<file path="config.mk">
export PLATFORM = ihp-sg13g2
export DESIGN_NAME = stopwatch_ctrl
export DESIGN_NICKNAME = d
export VERILOG_FILES = /design/src/rtl/stopwatch_pkg.sv /design/src/rtl/btn_debounce.sv /design/src/rtl/stopwatch_ctrl.sv
export SDC_FILE = /design/constraint.sdc
export NUM_CORES = 1
export LEC_CHECK = 0
export BUFFER_PORTS_ARGS = -buffer_cell sg13g2_buf_2
export CELL_PAD_IN_SITES_DETAIL_PLACEMENT = 0
export CELL_PAD_IN_SITES_GLOBAL_PLACEMENT = 1
export CORE_MARGIN = 20
export CORE_UTILIZATION = 40
export CTS_BUF_LIST = sg13g2_buf_2
export CTS_CLUSTER_SIZE = 4
export DETAILED_ROUTE_END_ITERATION = 16
export HOLD_SLACK_MARGIN = 0.12
export PLACE_DENSITY_LB_ADDON = 0.15
export SETUP_SLACK_MARGIN = 0.05
export SLEW_MARGIN = 20
export SYNTH_ARGS = -nofsm -noshare
export SYNTH_HDL_FRONTEND = slang
export SYNTH_SLANG_ARGS = --single-unit
</file>
<file path="constraint.sdc">
create_clock -name clk_50mhz -period 1.5 [get_ports clk_50mhz]
set_input_delay 0.15 -clock clk_50mhz [delete_from_list [all_inputs] [get_ports clk_50mhz]]
set_output_delay 0.15 -clock clk_50mhz [all_outputs]
set_load 0.03 [all_outputs]
</file>
<file path="src/rtl/stopwatch_pkg.sv">
// -----------------------------------------------------------------------------
// stopwatch_pkg
// Shared definitions for the stopwatch controller:
//   - state_e      : FSM state encoding (IDLE, RUN, PAUSE, DONE)
//   - BCD_TENS_MAX : largest tens digit of a seconds/minutes field (5)
//   - BCD_UNIT_MAX : largest units digit of a BCD field (9)
//   - at_limit()   : true when the fed-back count reads 59:59
// No ports (package).
// -----------------------------------------------------------------------------
package stopwatch_pkg;

  typedef enum logic [1:0] {
    ST_IDLE  = 2'd0,
    ST_RUN   = 2'd1,
    ST_PAUSE = 2'd2,
    ST_DONE  = 2'd3
  } state_e;

  localparam logic [3:0] BCD_TENS_MAX = 4'd5;
  localparam logic [3:0] BCD_UNIT_MAX = 4'd9;

  // True when the external counter shows mm:ss = 59:59.
  function automatic logic at_limit(
    input logic [3:0] sec_unit,
    input logic [3:0] sec_tens,
    input logic [3:0] min_unit,
    input logic [3:0] min_tens
  );
    return (sec_unit == BCD_UNIT_MAX) && (sec_tens == BCD_TENS_MAX) &&
           (min_unit == BCD_UNIT_MAX) && (min_tens == BCD_TENS_MAX);
  endfunction

endpackage

</file>
<file path="src/rtl/btn_debounce.sv">
// -----------------------------------------------------------------------------
// btn_debounce
// Conditions one raw mechanical button:
//   two-flop synchronizer -> level debouncer -> rising-edge press pulse.
// A new level is accepted only after DEBOUNCE_CYCLES consecutive synchronized
// samples differ from the currently accepted level. The press pulse is
// registered together with the accepted level, so a clean edge on btn_raw
// shows up on press DEBOUNCE_CYCLES+2 clock edges later.
//
// Ports:
//   clk     in   1  clock
//   rst_n   in   1  asynchronous active-low reset
//   btn_raw in   1  raw active-high button, asynchronous to clk
//   press   out  1  one-cycle pulse when a debounced 0->1 change is accepted
// -----------------------------------------------------------------------------
module btn_debounce #(
  parameter int DEBOUNCE_CYCLES = 1_000_000
) (
  input  logic clk,
  input  logic rst_n,
  input  logic btn_raw,
  output logic press
);

  // The counter only needs to reach DEBOUNCE_CYCLES-1.
  localparam int CNT_W = (DEBOUNCE_CYCLES > 1) ? $clog2(DEBOUNCE_CYCLES) : 1;
  localparam logic [CNT_W-1:0] CNT_LAST = CNT_W'(DEBOUNCE_CYCLES - 1);

  logic             sync1_q, sync1_d;
  logic             sync2_q, sync2_d;
  logic             stable_q, stable_d;
  logic             press_q, press_d;
  logic [CNT_W-1:0] cnt_q, cnt_d;

  always_comb begin
    sync1_d  = btn_raw;
    sync2_d  = sync1_q;
    stable_d = stable_q;
    cnt_d    = cnt_q;
    press_d  = 1'b0;
    if (sync2_q == stable_q) begin
      // Any sample agreeing with the accepted level restarts the run.
      cnt_d = '0;
    end else if (cnt_q == CNT_LAST) begin
      // This is the DEBOUNCE_CYCLES-th differing sample in a row.
      stable_d = sync2_q;
      cnt_d    = '0;
      press_d  = sync2_q;
    end else begin
      cnt_d = cnt_q + 1'b1;
    end
  end

  always_ff @(posedge clk or negedge rst_n) begin
    if (!rst_n) begin
      sync1_q  <= 1'b0;
      sync2_q  <= 1'b0;
      stable_q <= 1'b0;
      press_q  <= 1'b0;
      cnt_q    <= '0;
    end else begin
      sync1_q  <= sync1_d;
      sync2_q  <= sync2_d;
      stable_q <= stable_d;
      press_q  <= press_d;
      cnt_q    <= cnt_d;
    end
  end

  assign press = press_q;

endmodule

</file>
<file path="src/rtl/stopwatch_ctrl.sv">
// -----------------------------------------------------------------------------
// stopwatch_ctrl
// Control path of an mm:ss stopwatch. Debounces the start/stop and clear
// buttons, runs the IDLE/RUN/PAUSE/DONE state machine, divides clk_50mhz down
// to a one-cycle count-advance pulse and stops the count at 59:59.
//
// Parameters:
//   CLK_FREQ         clk_50mhz cycles per timer second
//   DEBOUNCE_CYCLES  stable-level cycles needed to accept a button change
//
// Ports:
//   clk_50mhz  in   1  system clock, all state changes on its rising edge
//   reset_n    in   1  asynchronous active-low reset
//   btn_start  in   1  raw start/stop button
//   btn_clear  in   1  raw clear button
//   sec_unit, sec_tens, min_unit, min_tens  in  4 each  BCD count fed back
//   tick_1hz   out  1  one-cycle count-advance pulse
//   cnt_enable out  1  counter enable (RUN only)
//   cnt_reset  out  1  counter clear (IDLE only)
//   run_led    out  1  high while counting
//   alarm      out  1  high in DONE (59:59 reached)
//
// Optional feature, macro STOPWATCH_LAP_EN:
//   btn_lap    in   1  raw lap button
//   disp_sec_unit, disp_sec_tens, disp_min_unit, disp_min_tens  out  4 each
//   The disp_* registers follow the count inputs unless a lap hold is active;
//   a lap press in RUN or PAUSE toggles the hold, IDLE releases it.
// -----------------------------------------------------------------------------
module stopwatch_ctrl
  import stopwatch_pkg::*;
#(
  parameter int CLK_FREQ        = 50_000_000,
  parameter int DEBOUNCE_CYCLES = 1_000_000
) (
  input  logic       clk_50mhz,
  input  logic       reset_n,
  input  logic       btn_start,
  input  logic       btn_clear,
`ifdef STOPWATCH_LAP_EN
  input  logic       btn_lap,
  output logic [3:0] disp_sec_unit,
  output logic [3:0] disp_sec_tens,
  output logic [3:0] disp_min_unit,
  output logic [3:0] disp_min_tens,
`endif
  input  logic [3:0] sec_unit,
  input  logic [3:0] sec_tens,
  input  logic [3:0] min_unit,
  input  logic [3:0] min_tens,
  output logic       tick_1hz,
  output logic       cnt_enable,
  output logic       cnt_reset,
  output logic       run_led,
  output logic       alarm
);

  localparam int PRESC_W = (CLK_FREQ > 1) ? $clog2(CLK_FREQ) : 1;
  localparam logic [PRESC_W-1:0] PRESC_LAST = PRESC_W'(CLK_FREQ - 1);

  logic start_press;
  logic clear_press;

  btn_debounce #(.DEBOUNCE_CYCLES(DEBOUNCE_CYCLES)) u_start_db (
    .clk     (clk_50mhz),
    .rst_n   (reset_n),
    .btn_raw (btn_start),
    .press   (start_press)
  );

  btn_debounce #(.DEBOUNCE_CYCLES(DEBOUNCE_CYCLES)) u_clear_db (
    .clk     (clk_50mhz),
    .rst_n   (reset_n),
    .btn_raw (btn_clear),
    .press   (clear_press)
  );

  state_e               state_q, state_d;
  logic [PRESC_W-1:0]   presc_q, presc_d;
  logic                 tick_q, tick_d;
  logic                 cnt_enable_q, cnt_enable_d;
  logic                 cnt_reset_q, cnt_reset_d;
  logic                 run_led_q, run_led_d;
  logic                 alarm_q, alarm_d;
  logic                 tick_due;
  logic                 limit;

  assign tick_due = (presc_q == PRESC_LAST);
  assign limit    = at_limit(sec_unit, sec_tens, min_unit, min_tens);

  always_comb begin
    state_d = state_q;
    presc_d = presc_q;
    tick_d  = 1'b0;
    if (clear_press) begin
      // Clear overrides a start press or a due tick in the same cycle.
      state_d = ST_IDLE;
      presc_d = '0;
    end else begin
      case (state_q)
        ST_IDLE: begin
          presc_d = '0;
          if (start_press) state_d = ST_RUN;
        end
        ST_RUN: begin
          if (tick_due) begin
            presc_d = '0;
            if (limit) begin
              // At 59:59 the advance is swallowed and the watch stops.
              state_d = ST_DONE;
            end else begin
              // A stop press on a tick cycle still lets that tick out.
              tick_d = 1'b1;
              if (start_press) state_d = ST_PAUSE;
            end
          end else begin
            presc_d = presc_q + 1'b1;
            if (start_press) state_d = ST_PAUSE;
          end
        end
        ST_PAUSE: begin
          // Prescaler holds so the partial second resumes after RUN.
          if (start_press) state_d = ST_RUN;
        end
        ST_DONE: begin
          presc_d = '0;
        end
        default: begin
          state_d = ST_IDLE;
          presc_d = '0;
        end
      endcase
    end
  end

  // Outputs are decoded from the next state so they line up with state_q.
  always_comb begin
    cnt_enable_d = (state_d == ST_RUN);
    run_led_d    = (state_d == ST_RUN);
    cnt_reset_d  = (state_d == ST_IDLE);
    alarm_d      = (state_d == ST_DONE);
  end

  always_ff @(posedge clk_50mhz or negedge reset_n) begin
    if (!reset_n) begin
      state_q      <= ST_IDLE;
      presc_q      <= '0;
      tick_q       <= 1'b0;
      cnt_enable_q <= 1'b0;
      cnt_reset_q  <= 1'b1;
      run_led_q    <= 1'b0;
      alarm_q      <= 1'b0;
    end else begin
      state_q      <= state_d;
      presc_q      <= presc_d;
      tick_q       <= tick_d;
      cnt_enable_q <= cnt_enable_d;
      cnt_reset_q  <= cnt_reset_d;
      run_led_q    <= run_led_d;
      alarm_q      <= alarm_d;
    end
  end

  assign tick_1hz   = tick_q;
  assign cnt_enable = cnt_enable_q;
  assign cnt_reset  = cnt_reset_q;
  assign run_led    = run_led_q;
  assign alarm      = alarm_q;

`ifdef STOPWATCH_LAP_EN
  logic        lap_press;
  logic        lap_hold_q, lap_hold_d;
  // Digits packed as {min_tens, min_unit, sec_tens, sec_unit}.
  logic [15:0] disp_q, disp_d;

  btn_debounce #(.DEBOUNCE_CYCLES(DEBOUNCE_CYCLES)) u_lap_db (
    .clk     (clk_50mhz),
    .rst_n   (reset_n),
    .btn_raw (btn_lap),
    .press   (lap_press)
  );

  always_comb begin
    lap_hold_d = lap_hold_q;
    if (state_d == ST_IDLE) begin
      lap_hold_d = 1'b0;
    end else if (lap_press && ((state_q == ST_RUN) || (state_q == ST_PAUSE))) begin
      lap_hold_d = ~lap_hold_q;
    end
    disp_d = lap_hold_q ? disp_q : {min_tens, min_unit, sec_tens, sec_unit};
  end

  always_ff @(posedge clk_50mhz or negedge reset_n) begin
    if (!reset_n) begin
      lap_hold_q <= 1'b0;
      disp_q     <= '0;
    end else begin
      lap_hold_q <= lap_hold_d;
      disp_q     <= disp_d;
    end
  end

  assign disp_min_tens = disp_q[15:12];
  assign disp_min_unit = disp_q[11:8];
  assign disp_sec_tens = disp_q[7:4];
  assign disp_sec_unit = disp_q[3:0];
`endif

endmodule

</file>
# Yosys cells after proc, flatten, opt, wreduce, memory -nomap -nowiden
# Index checks and enable logic that the tools add are counted.
# word_totals
regBits	80
in_bits	20
wordCells	66
output_inout_bits	5
# op_classes
n_mux	21
reduce_logical	10
add_sub_neg	3
eq_ne	14
bitwise	2
# ops
op	count
$mux W20	4
$mux W26	2
$pmux W26 S2	1
$add A20 B1 Y20 const B	2
$eq A20 B20 Y1 const B	2
$add A26 B1 Y26 const B	1
$eq A26 B26 Y1 const B	1
$mux W2	5
$eq A4 B3 Y1 const B	2
$eq A4 B4 Y1 const B	2
$mux W1	8
$eq A2 B2 Y1 const B	3
$eq A2 B1 Y1 const B	2
$logic_not A2 Y1	2
$pmux W2 S2	1
$reduce_and A2 Y1	2
$reduce_or A2 Y1	2
$logic_and A1 B1 Y1	3
$reduce_bool A3 Y1	1
$eq A1 B1 Y1	2
$not A1 Y1	2

# Longest topological paths before layout
# Gate-level depths: netlist (run 1).
# logic_depth
word_depth	9
ltp_mapped	9
mapped_depth_nobuf	5

# Modules after synthesis
# From an unflattened synthesis (run 1), not the netlist that was laid out.
# hier_totals
hier_cells	464
hier_area_um2	7685.5
# modules_own_cells
mod	instances	area_per_inst_um2	cells_per_inst	seq_area_each_um2
btn_debounce	2	2088.4	113	1175.7
stopwatch_ctrl	1	3508.8	238	1567.6

# Least setup slack after synthesis (run 1)
# OpenSTA, ideal clock, no wires.
# synth_timing
path_type	reg2reg
start	register u_clear_db.cnt_q[0]
end	register u_clear_db.cnt_q[18]
required_ps	1377
synth_period_minus_slack_ps	1159
arrival_time_ps	1035
path_buffers	2
setup_time_ps	123
path_stages_with_launch	8
path_slack_ps	341
path_cell_list	dfrbpq_1 > nand4_1 > buf_2 > nor4_2 > buf_4 > nand3_1 > or3_1 > a21oi_1
# synth_between
elab_chain_len	3
word_cells_on_any_way	4
cone_classes	1 x add/sub; 1 x eq/ne; 2 x mux
# synth_lines
item	line_no	rtl
from (decl)	btn_debounce.sv:33	logic [CNT_W-1:0] cnt_q, cnt_d;
from (signal assigned)	btn_debounce.sv:66	cnt_q <= cnt_d;
$add A20 B1 Y20 / $eq A20 B20 Y1 (equally long branches)	btn_debounce.sv:50, btn_debounce.sv:44	
$mux W20 *	btn_debounce.sv:44	end else if (cnt_q == CNT_LAST) begin
$mux W20 *	btn_debounce.sv:41	if (sync2_q == stable_q) begin
via u_clear_db.cnt_d[18]	btn_debounce.sv:33	
# The timed path passes the listed nets; every way through them passes the cells marked *.
# A chain may end at the register's enable or synchronous reset.

# Worst setup path after layout (run 1)
# layout_timing
start	register presc_q[1]
end	register run_led_q (netlist: run_led)
# layout_between
elab_chain_len	5
# layout_lines
item	line_no	rtl
from (decl)	stopwatch_ctrl.sv:78	logic [PRESC_W-1:0] presc_q, presc_d;
from (signal assigned)	stopwatch_ctrl.sv:154	presc_q <= presc_d;
$eq A26 B26 Y1	stopwatch_ctrl.sv:87	assign tick_due = (presc_q == PRESC_LAST);
$mux W2	stopwatch_ctrl.sv:105	if (tick_due) begin
$pmux W2 S2	stopwatch_ctrl.sv:99	case (state_q)
$mux W2	stopwatch_ctrl.sv:94	if (clear_press) begin
$eq A2 B1 Y1	n/a	
via cnt_enable_d	stopwatch_ctrl.sv:80	logic cnt_enable_q, cnt_enable_d;
to (signal assigned)	stopwatch_ctrl.sv:158	run_led_q <= run_led_d;
to (decl)	stopwatch_ctrl.sv:82	logic run_led_q, run_led_d;
# The timed path passes the listed nets, and every way through them passes these cells.

==> flow_summary.yaml, run 1 <==
status:
  status: "finished, violations left"
  violations: "fanout limit"
synthesis:
  synth_top_area_cell: "dfrbpq_1"
  avgSynthCellArea_um2: 16.6
  synth_top_cells_by_area: "dfrbpq_1, nor2_1, nand4_1"
  synthFlopType: "dfrbpq_1"
  ys_seq_elements: 80
  yosysUniqueCellTypes: 33
  seq_area_frac_synth_pct: 50.9
  syn_inst: 463
  synth_fp_nets: 483
  synth_top_area_share_pct: 50.9
  yosys_warnings: 1
  syn_area_mm2: 0.00770
worst_setup_path:
  cp-end-kind: "register"
  startpoint_type: "register"
  cp.required_ps: 1700
  slowest_delay_ps: 320
  cp_top_family: "simple AND/OR/NAND/NOR gates"
  crit_arrival_ps: 1580
  crit_path_cell_trace: "nand4_1 > buf_1 > nor3_2 > and4_1 > a21oi_2 > a21o_1"
  path_max_fanout: 8
  cpMaxStageDelayCell: "and4_1"
  crit_buf_inv: 1
  critical_path_class: "register to register"
run:
  drv_cap: 0
finish:
  num_antenna_cells: 0
  area_growth_pct: 6.41
  fin_area_mm2: 0.00819
  fin_nets: 547
  num-fill-cells: 1090
  multiInputGateArea_mm2: 0.00326
  drive_above_1_share_pct: 11.8
  seqCellArea_mm2: 0.00392
  final_cells: 525
placed_design:
  dp_hpwl_um: 9400
  dp.cells: 499
  io_buffers: 24
  routabilityCongestion: 0.469
  post_dp_cell_area_mm2: 0.00793
clock_tree:
  cts.repair.resized: 0
  h-tree-depth: 4
  cts_tree: "done"
  clkSinkCount: 80
  cts_buffers: 17
  cts_buffer_depth: 2
  cts-root-buf: "buf_2"
  path_clk_slew_ps: 60
  clk_latency_ps: 320
sta:
  hold_ws_ps: 175
  setup_viol: 0
  setup-tns-final_ps: 0
  finalCritPeriodShare_pct: 92.0
  clock_skew_ps: 12.3
  rsz0062_at_grt: "true"
  worstMarginPinSlew_ps: 352
  slew_headroom_pct: 86.0
  fanout_violations: 1
  timing.fmax_ghz: 0.724
  slew_viol_final: 0
  final_hold_viol_count: 0
  fin_crit_ps: 1380
power:
  p_leak_nw: 661
  intPower_mw: 3.12
  pwr-share-clk_pct: 18.5
  power_density_mw_per_mm2: 443
  netSwitchingFraction_pct: 14.1
  seqPwrFrac_pct: 79.1
  max-vdd-ir-drop_mv: 3.88
  combPwrFrac_pct: 2.4
  p_sw_mw: 0.511
global_route:
  grt-ovfl-total: 0
  grt_max_degree: 17
  grt_pass1_wl_um: 20600
  first_global_vias: 3394
  antenna_found_initial: 0
  grt_use_total_pct: 5.51
routing:
  num_vias: 3316
  avgViaCountPerCell: 6.32
  drt_wl_total_um: 12500
  postRouteAntennaNets: 0
  wl_per_cell_um: 23.9
  drt-pass1-iter-count: 4
  drt_iter0_drc: 99
  drcViolationCount: 0
floorplan:
  ios: 25
  dieArea_mm2: 0.0319
  initial_utilization_pct: 42.1
  die-width_um: 179
  num_rows: 35
  dieHeight_um: 179
  nWellTaps: 0
  core_region_area_mm2: 0.0183
min_path:
  hp-class: "input port to register"
final cells by class:
cell class	count	area share [%]
flip-flops and latches	80	47.8
multi-input cells	317	39.8
repair buffers	77	8.24
inverters	34	2.26
clock buffers	17	1.88
flip-flops by register name (all words and copies together), names as in the netlist, 2 cells and up:
signal            flops
u_clear_db.cnt_q     20
u_start_db.cnt_q     20
state_q               2
presc_q              26
tightest hold or removal path: stages:
cell,delay (ps)
buf_2,60
nand4_1,40
nor4_1,70
a21oi_2,90
nor2_1,40
through the flow:
| stage | utilization [%] | power, mW | setup slack, ps |
|---|---|---|---|
| detailed placement | 43.4 | 3.01 | 117 |
| global placement | 43.3 | 3.01 | 200 |
| finish | 44.8 | 3.63 | 120 |
| CTS | 44.5 | 3.67 | 113 |
| floorplan | - | 2.95 | 341 |
| global route | 44.8 | 3.75 | 9.80 |
worst paths after layout:
check                                         from                  end  slack, ps  depth (start not counted)
worst max-delay path                    presc_q[1]              run_led        120                          6
worst min-delay path                   sec_unit[0]                alarm        170                          5
worst max register to register          presc_q[1]              run_led        120                          6
worst min register to register  u_clear_db.sync1_q   u_clear_db.sync2_q        210                          0
max in group asynchronous                  reset_n  u_clear_db.stable_q        530                          5
min in group asynchronous                  reset_n  u_clear_db.cnt_q[5]        440                          2
power by group through the flow:
stage,logic [mW],clock network (mW),registers (mW)
after floorplan,0.0282,0,2.92
after global placement,0.0834,0,2.92
after detailed placement,0.0859,0,2.92
after CTS,0.0908,0.710,2.87
after global routing,0.0984,0.787,2.86
final,0.0884,0.671,2.87
cell usage after synthesis, types with 9 or more instances:
cell and number:
dfrbpq_1 80, o21ai_1 23, buf_1 11, xnor2_1 19, nand3_1 32, nand4_1 32
nor3_1 9, buf_2 14, nor2_1 57, a21oi_1 13, xor2_1 21, inv_1 34
nor4_1 12, nand2_1 31
per-layer routing:
metal   GRT usage, %  vias up  wire, um
Metal1             -     1772         -
Metal2          13.7     1493      6770
Metal3          8.89       48      5520
Metal4        0.0143        3       203
Metal5             0        -        29
cells by family (layout without fill, tap and decap cells):
family / after synthesis / after routing / synth area share (%)
AOI/OAI and AO/OA: 46 / 46 / 5.77
xor gates and xnor gates: 40 / 40 / 7.54
buffers and inverters: 66 / 128 / 6.76
DFF: 80 / 80 / 50.9
muxes: 3 / 3 / 0.707
and+or+nand+nor: 228 / 228 / 28.3
cell usage in the layout, fill, tap and decap left out, drive strengths merged, types with 19 or more instances in the layout:
cell / instances
buf: 91
dfrbpq: 80
nor2: 58
inv: 34
nand4: 32
nand3: 32
nand2: 31
o21ai: 23
xor2: 21
xnor2: 19
repair_timing:
action	CTS	global route
hold buffers	3	0
endpoints found under the setup margin	0	17
setup buffers	0	6
hold endpoints to repair	7	0
(Power assumes the default switching activity.)
==> inputs of run 2 (changes only) <==
Settings changed: ABC_AREA set to 1, REMOVE_ABC_BUFFERS set to 1.
==> run 2 against run 1 <==
  * The flow finishes with violations (fanout limit, setup timing)
  * Sequential power about the same
  * Power rose by 0.27%
  * Register-to-register slack got worse by 260 ps
  * Maximum frequency shrank 16%
  * Clock-buffer cell count stayed put
  * Hold slack got worse by 2.4 ps
  * Global-route usage increased by 0.13 points
  * Non-clock buffer count up 63
  * First-iteration DRC count up 32%
  * Critical path type unchanged
  * Largest cell class unchanged
==> flow_summary.yaml, run 2 <==
sta:
  finalCritPeriodShare_pct: 109
  finalWorstSetupSlack_ps: -140
  clock_skew_ps: 13.0
  final_hold_viol_count: 0
  timing.fmax_ghz: 0.610
  slew_viol_final: 0
  setup-tns-final_ps: -1850
  setup_viol: 25
  fanout_violations: 1
  slew_headroom_pct: 90.0
  fin_crit_ps: 1640
  rsz0062_at_grt: "true"
  worstMarginPinSlew_ps: 252
finish:
  largest_reg_flops: 26
  area_growth_pct: 20.2
  num_antenna_cells: 0
  biggestRegsByFlops: "presc_q (26), u_clear_db.cnt_q (20), u_start_db.cnt_q (20)"
  final_util_pct: 49.5
  layout_commonest_cell: "buf_1"
  fin_nets: 618
  seqCellArea_mm2: 0.00393
  final_cell_mix: "buf_1, dfrbpq_1, inv_1"
  drive_above_1_share_pct: 20.0
  top_register: "presc_q"
  multiInputGateArea_mm2: 0.00270
  num-fill-cells: 1006
status:
  status: "finished, violations left"
  violations: "fanout limit, setup timing"
power:
  pwr-share-clk_pct: 18.6
  power_density_mw_per_mm2: 435
  seqPwrFrac_pct: 78.7
  p_total_mw: 3.64
  p_sw_mw: 0.518
  combPwrFrac_pct: 2.7
  max-vdd-ir-drop_mv: 8.06
  intPower_mw: 3.12
  netSwitchingFraction_pct: 14.2
  p_leak_nw: 563
floorplan:
  die-width_um: 172
  num_rows: 34
  nWellTaps: 0
  dieArea_mm2: 0.0295
  dieHeight_um: 172
  initial_utilization_pct: 41.2
  core_region_area_mm2: 0.0169
  ios: 25
min_path:
  hp-start: "sec_unit[1]"
  hold-path-endpoint: "tick_1hz"
  hp-class: "input port to register"
  holdPathStages: 4
worst_setup_path:
  r2r_cells: 13
  r2r_end: "presc_q[22]"
  slowest_delay_ps: 230
  critical_path_class: "register to register"
  crit_path_cell_trace: "inv_8 > nor3_2 > nand4_1 > nor3_2 > nand3_1 > nor3_2 > nand3_1 > buf_4 > nor3_2 > nand2_2 > nand2_1 > nand3_1 > nand2_1"
  cp.required_ps: 1710
  startpoint_type: "register"
  r2r_start: "presc_q[2]"
  path_max_fanout: 5
  path_common_cell: "nor3_2"
  cpMaxStageDelayCell: "dfrbpq_2"
  crit_arrival_ps: 1850
  cp-end-kind: "register"
  reg2reg_slack_ps: -140
placed_design:
  dp_hpwl_um: 8270
  io_buffers: 24
  routabilityCongestion: 0.469
clock_tree:
  cts_buffer_depth: 2
  h-tree-depth: 4
  cts_tree: "done"
  cts-root-buf: "buf_2"
  clk_latency_ps: 330
  path_clk_slew_ps: 70
  cts_buffers: 17
  clkSinkCount: 80
routing:
  wl_metal2_um: 6690
  num_vias: 3237
  wl_metal4_um: 93
  top_layer: "Metal4"
  drt_iter0_drc: 131
  wl_per_cell_um: 19.3
  dr_wl_metal3_um: 4710
  drt_wl_total_um: 11500
  avgViaCountPerCell: 5.43
  drt-pass1-iter-count: 4
  postRouteAntennaNets: 0
  drcViolationCount: 0
synthesis:
  synth_top_cells_by_area: "dfrbpq_1, nor3_1, nor2_1"
  seq_area_frac_synth_pct: 56.3
  yosysUniqueCellTypes: 29
  synth_top_area_share_pct: 56.3
  ys_top_cells_by_count: "dfrbpq_1, inv_1, nor2_1"
  syn_area_mm2: 0.00696
  ys_seq_elements: 80
  avgSynthCellArea_um2: 15.6
  synthFlopType: "dfrbpq_1"
  synthMostInstantiatedCell: "dfrbpq_1"
  synth_top_area_cell: "dfrbpq_1"
  yosys_warnings: 1
  syn_inst: 446
global_route:
  grt_max_degree: 17
  antenna_found_initial: 0
  grt_pass1_wl_um: 19000
  first_global_vias: 3272
  grt-ovfl-total: 0
  grt_use_total_pct: 5.64
run:
  drv_cap: 0
## run 2: how the worst max path moves through the flow
stage                        start              endpoint  slack (ps)  cells after the start
2_1_floorplan           presc_q[0]           presc_q[22]        -130                     12
5_1_grt                 presc_q[1]           presc_q[22]        -340                     12
4_1_cts                 presc_q[1]           presc_q[19]        -130                     13
6_report                presc_q[2]           presc_q[22]        -140                     13
3_3_place_gp   u_clear_db.cnt_q[0]  u_clear_db.cnt_q[19]        -110                     15
3_5_place_dp            presc_q[2]           presc_q[19]        -140                     13
## run 2: per-layer routing
layer	up-vias	global-route usage, %
Metal1	1805	-
Metal2	1407	14.4
Metal3	25	8.80
Metal4	0	0
Metal5	-	0
## run 2: what timing repair did
item / CTS / global route
hold buffers: 3 / 0
pin swaps: 19 / 34
endpoints found under the setup margin: 30 / 37
setup buffers: 38 / 13
endpoints found under the hold margin: 4 / 0
gates resized for setup: 18 / 34
## run 2: cell families after synthesis
kind of cell | share of synthesized area, %
buf+inv | 6.78
flops | 56.3
xor+xnor | 0.626
simple gates | 31.5
compound gates | 4.77
## run 2: final cells by class
| cell class | count | share of cell area (%) |
|---|---|---|
| clock buffers | 17 | 1.84 |
| inverters | 74 | 5.16 |
| multi-input cells | 285 | 32.3 |
| flip-flops and latches | 80 | 47.0 |
| repair buffers | 140 | 13.7 |
## run 2: per-stage QoR
stage	instances	cell area, um^2	setup WS, ps	hold slack [ps]
after detailed placement	540	7680	-142	186
after floorplan	439	6900	-129	182
after global placement	540	7680	-114	185
after CTS	596	8220	-128	142
final	596	8360	-140	172
after global routing	596	8360	-342	150
## run 2: power by group through the flow
stage | Clock, mW | Sequential, mW | Combinational (mW)
floorplan | 0 | 2.92 | 0.0199
global placement | 0 | 2.91 | 0.0849
detailed placement | 0 | 2.91 | 0.0855
CTS | 0.711 | 2.86 | 0.0983
global route | 0.793 | 2.85 | 0.110
finish | 0.677 | 2.86 | 0.0991
## run 2: critical path, delay by kind of cell (launching register included)
kind,cells,cell delay [ps]
buffers and inverters,2,130
AND/OR/NAND/NOR,11,1160
flip-flops,1,230
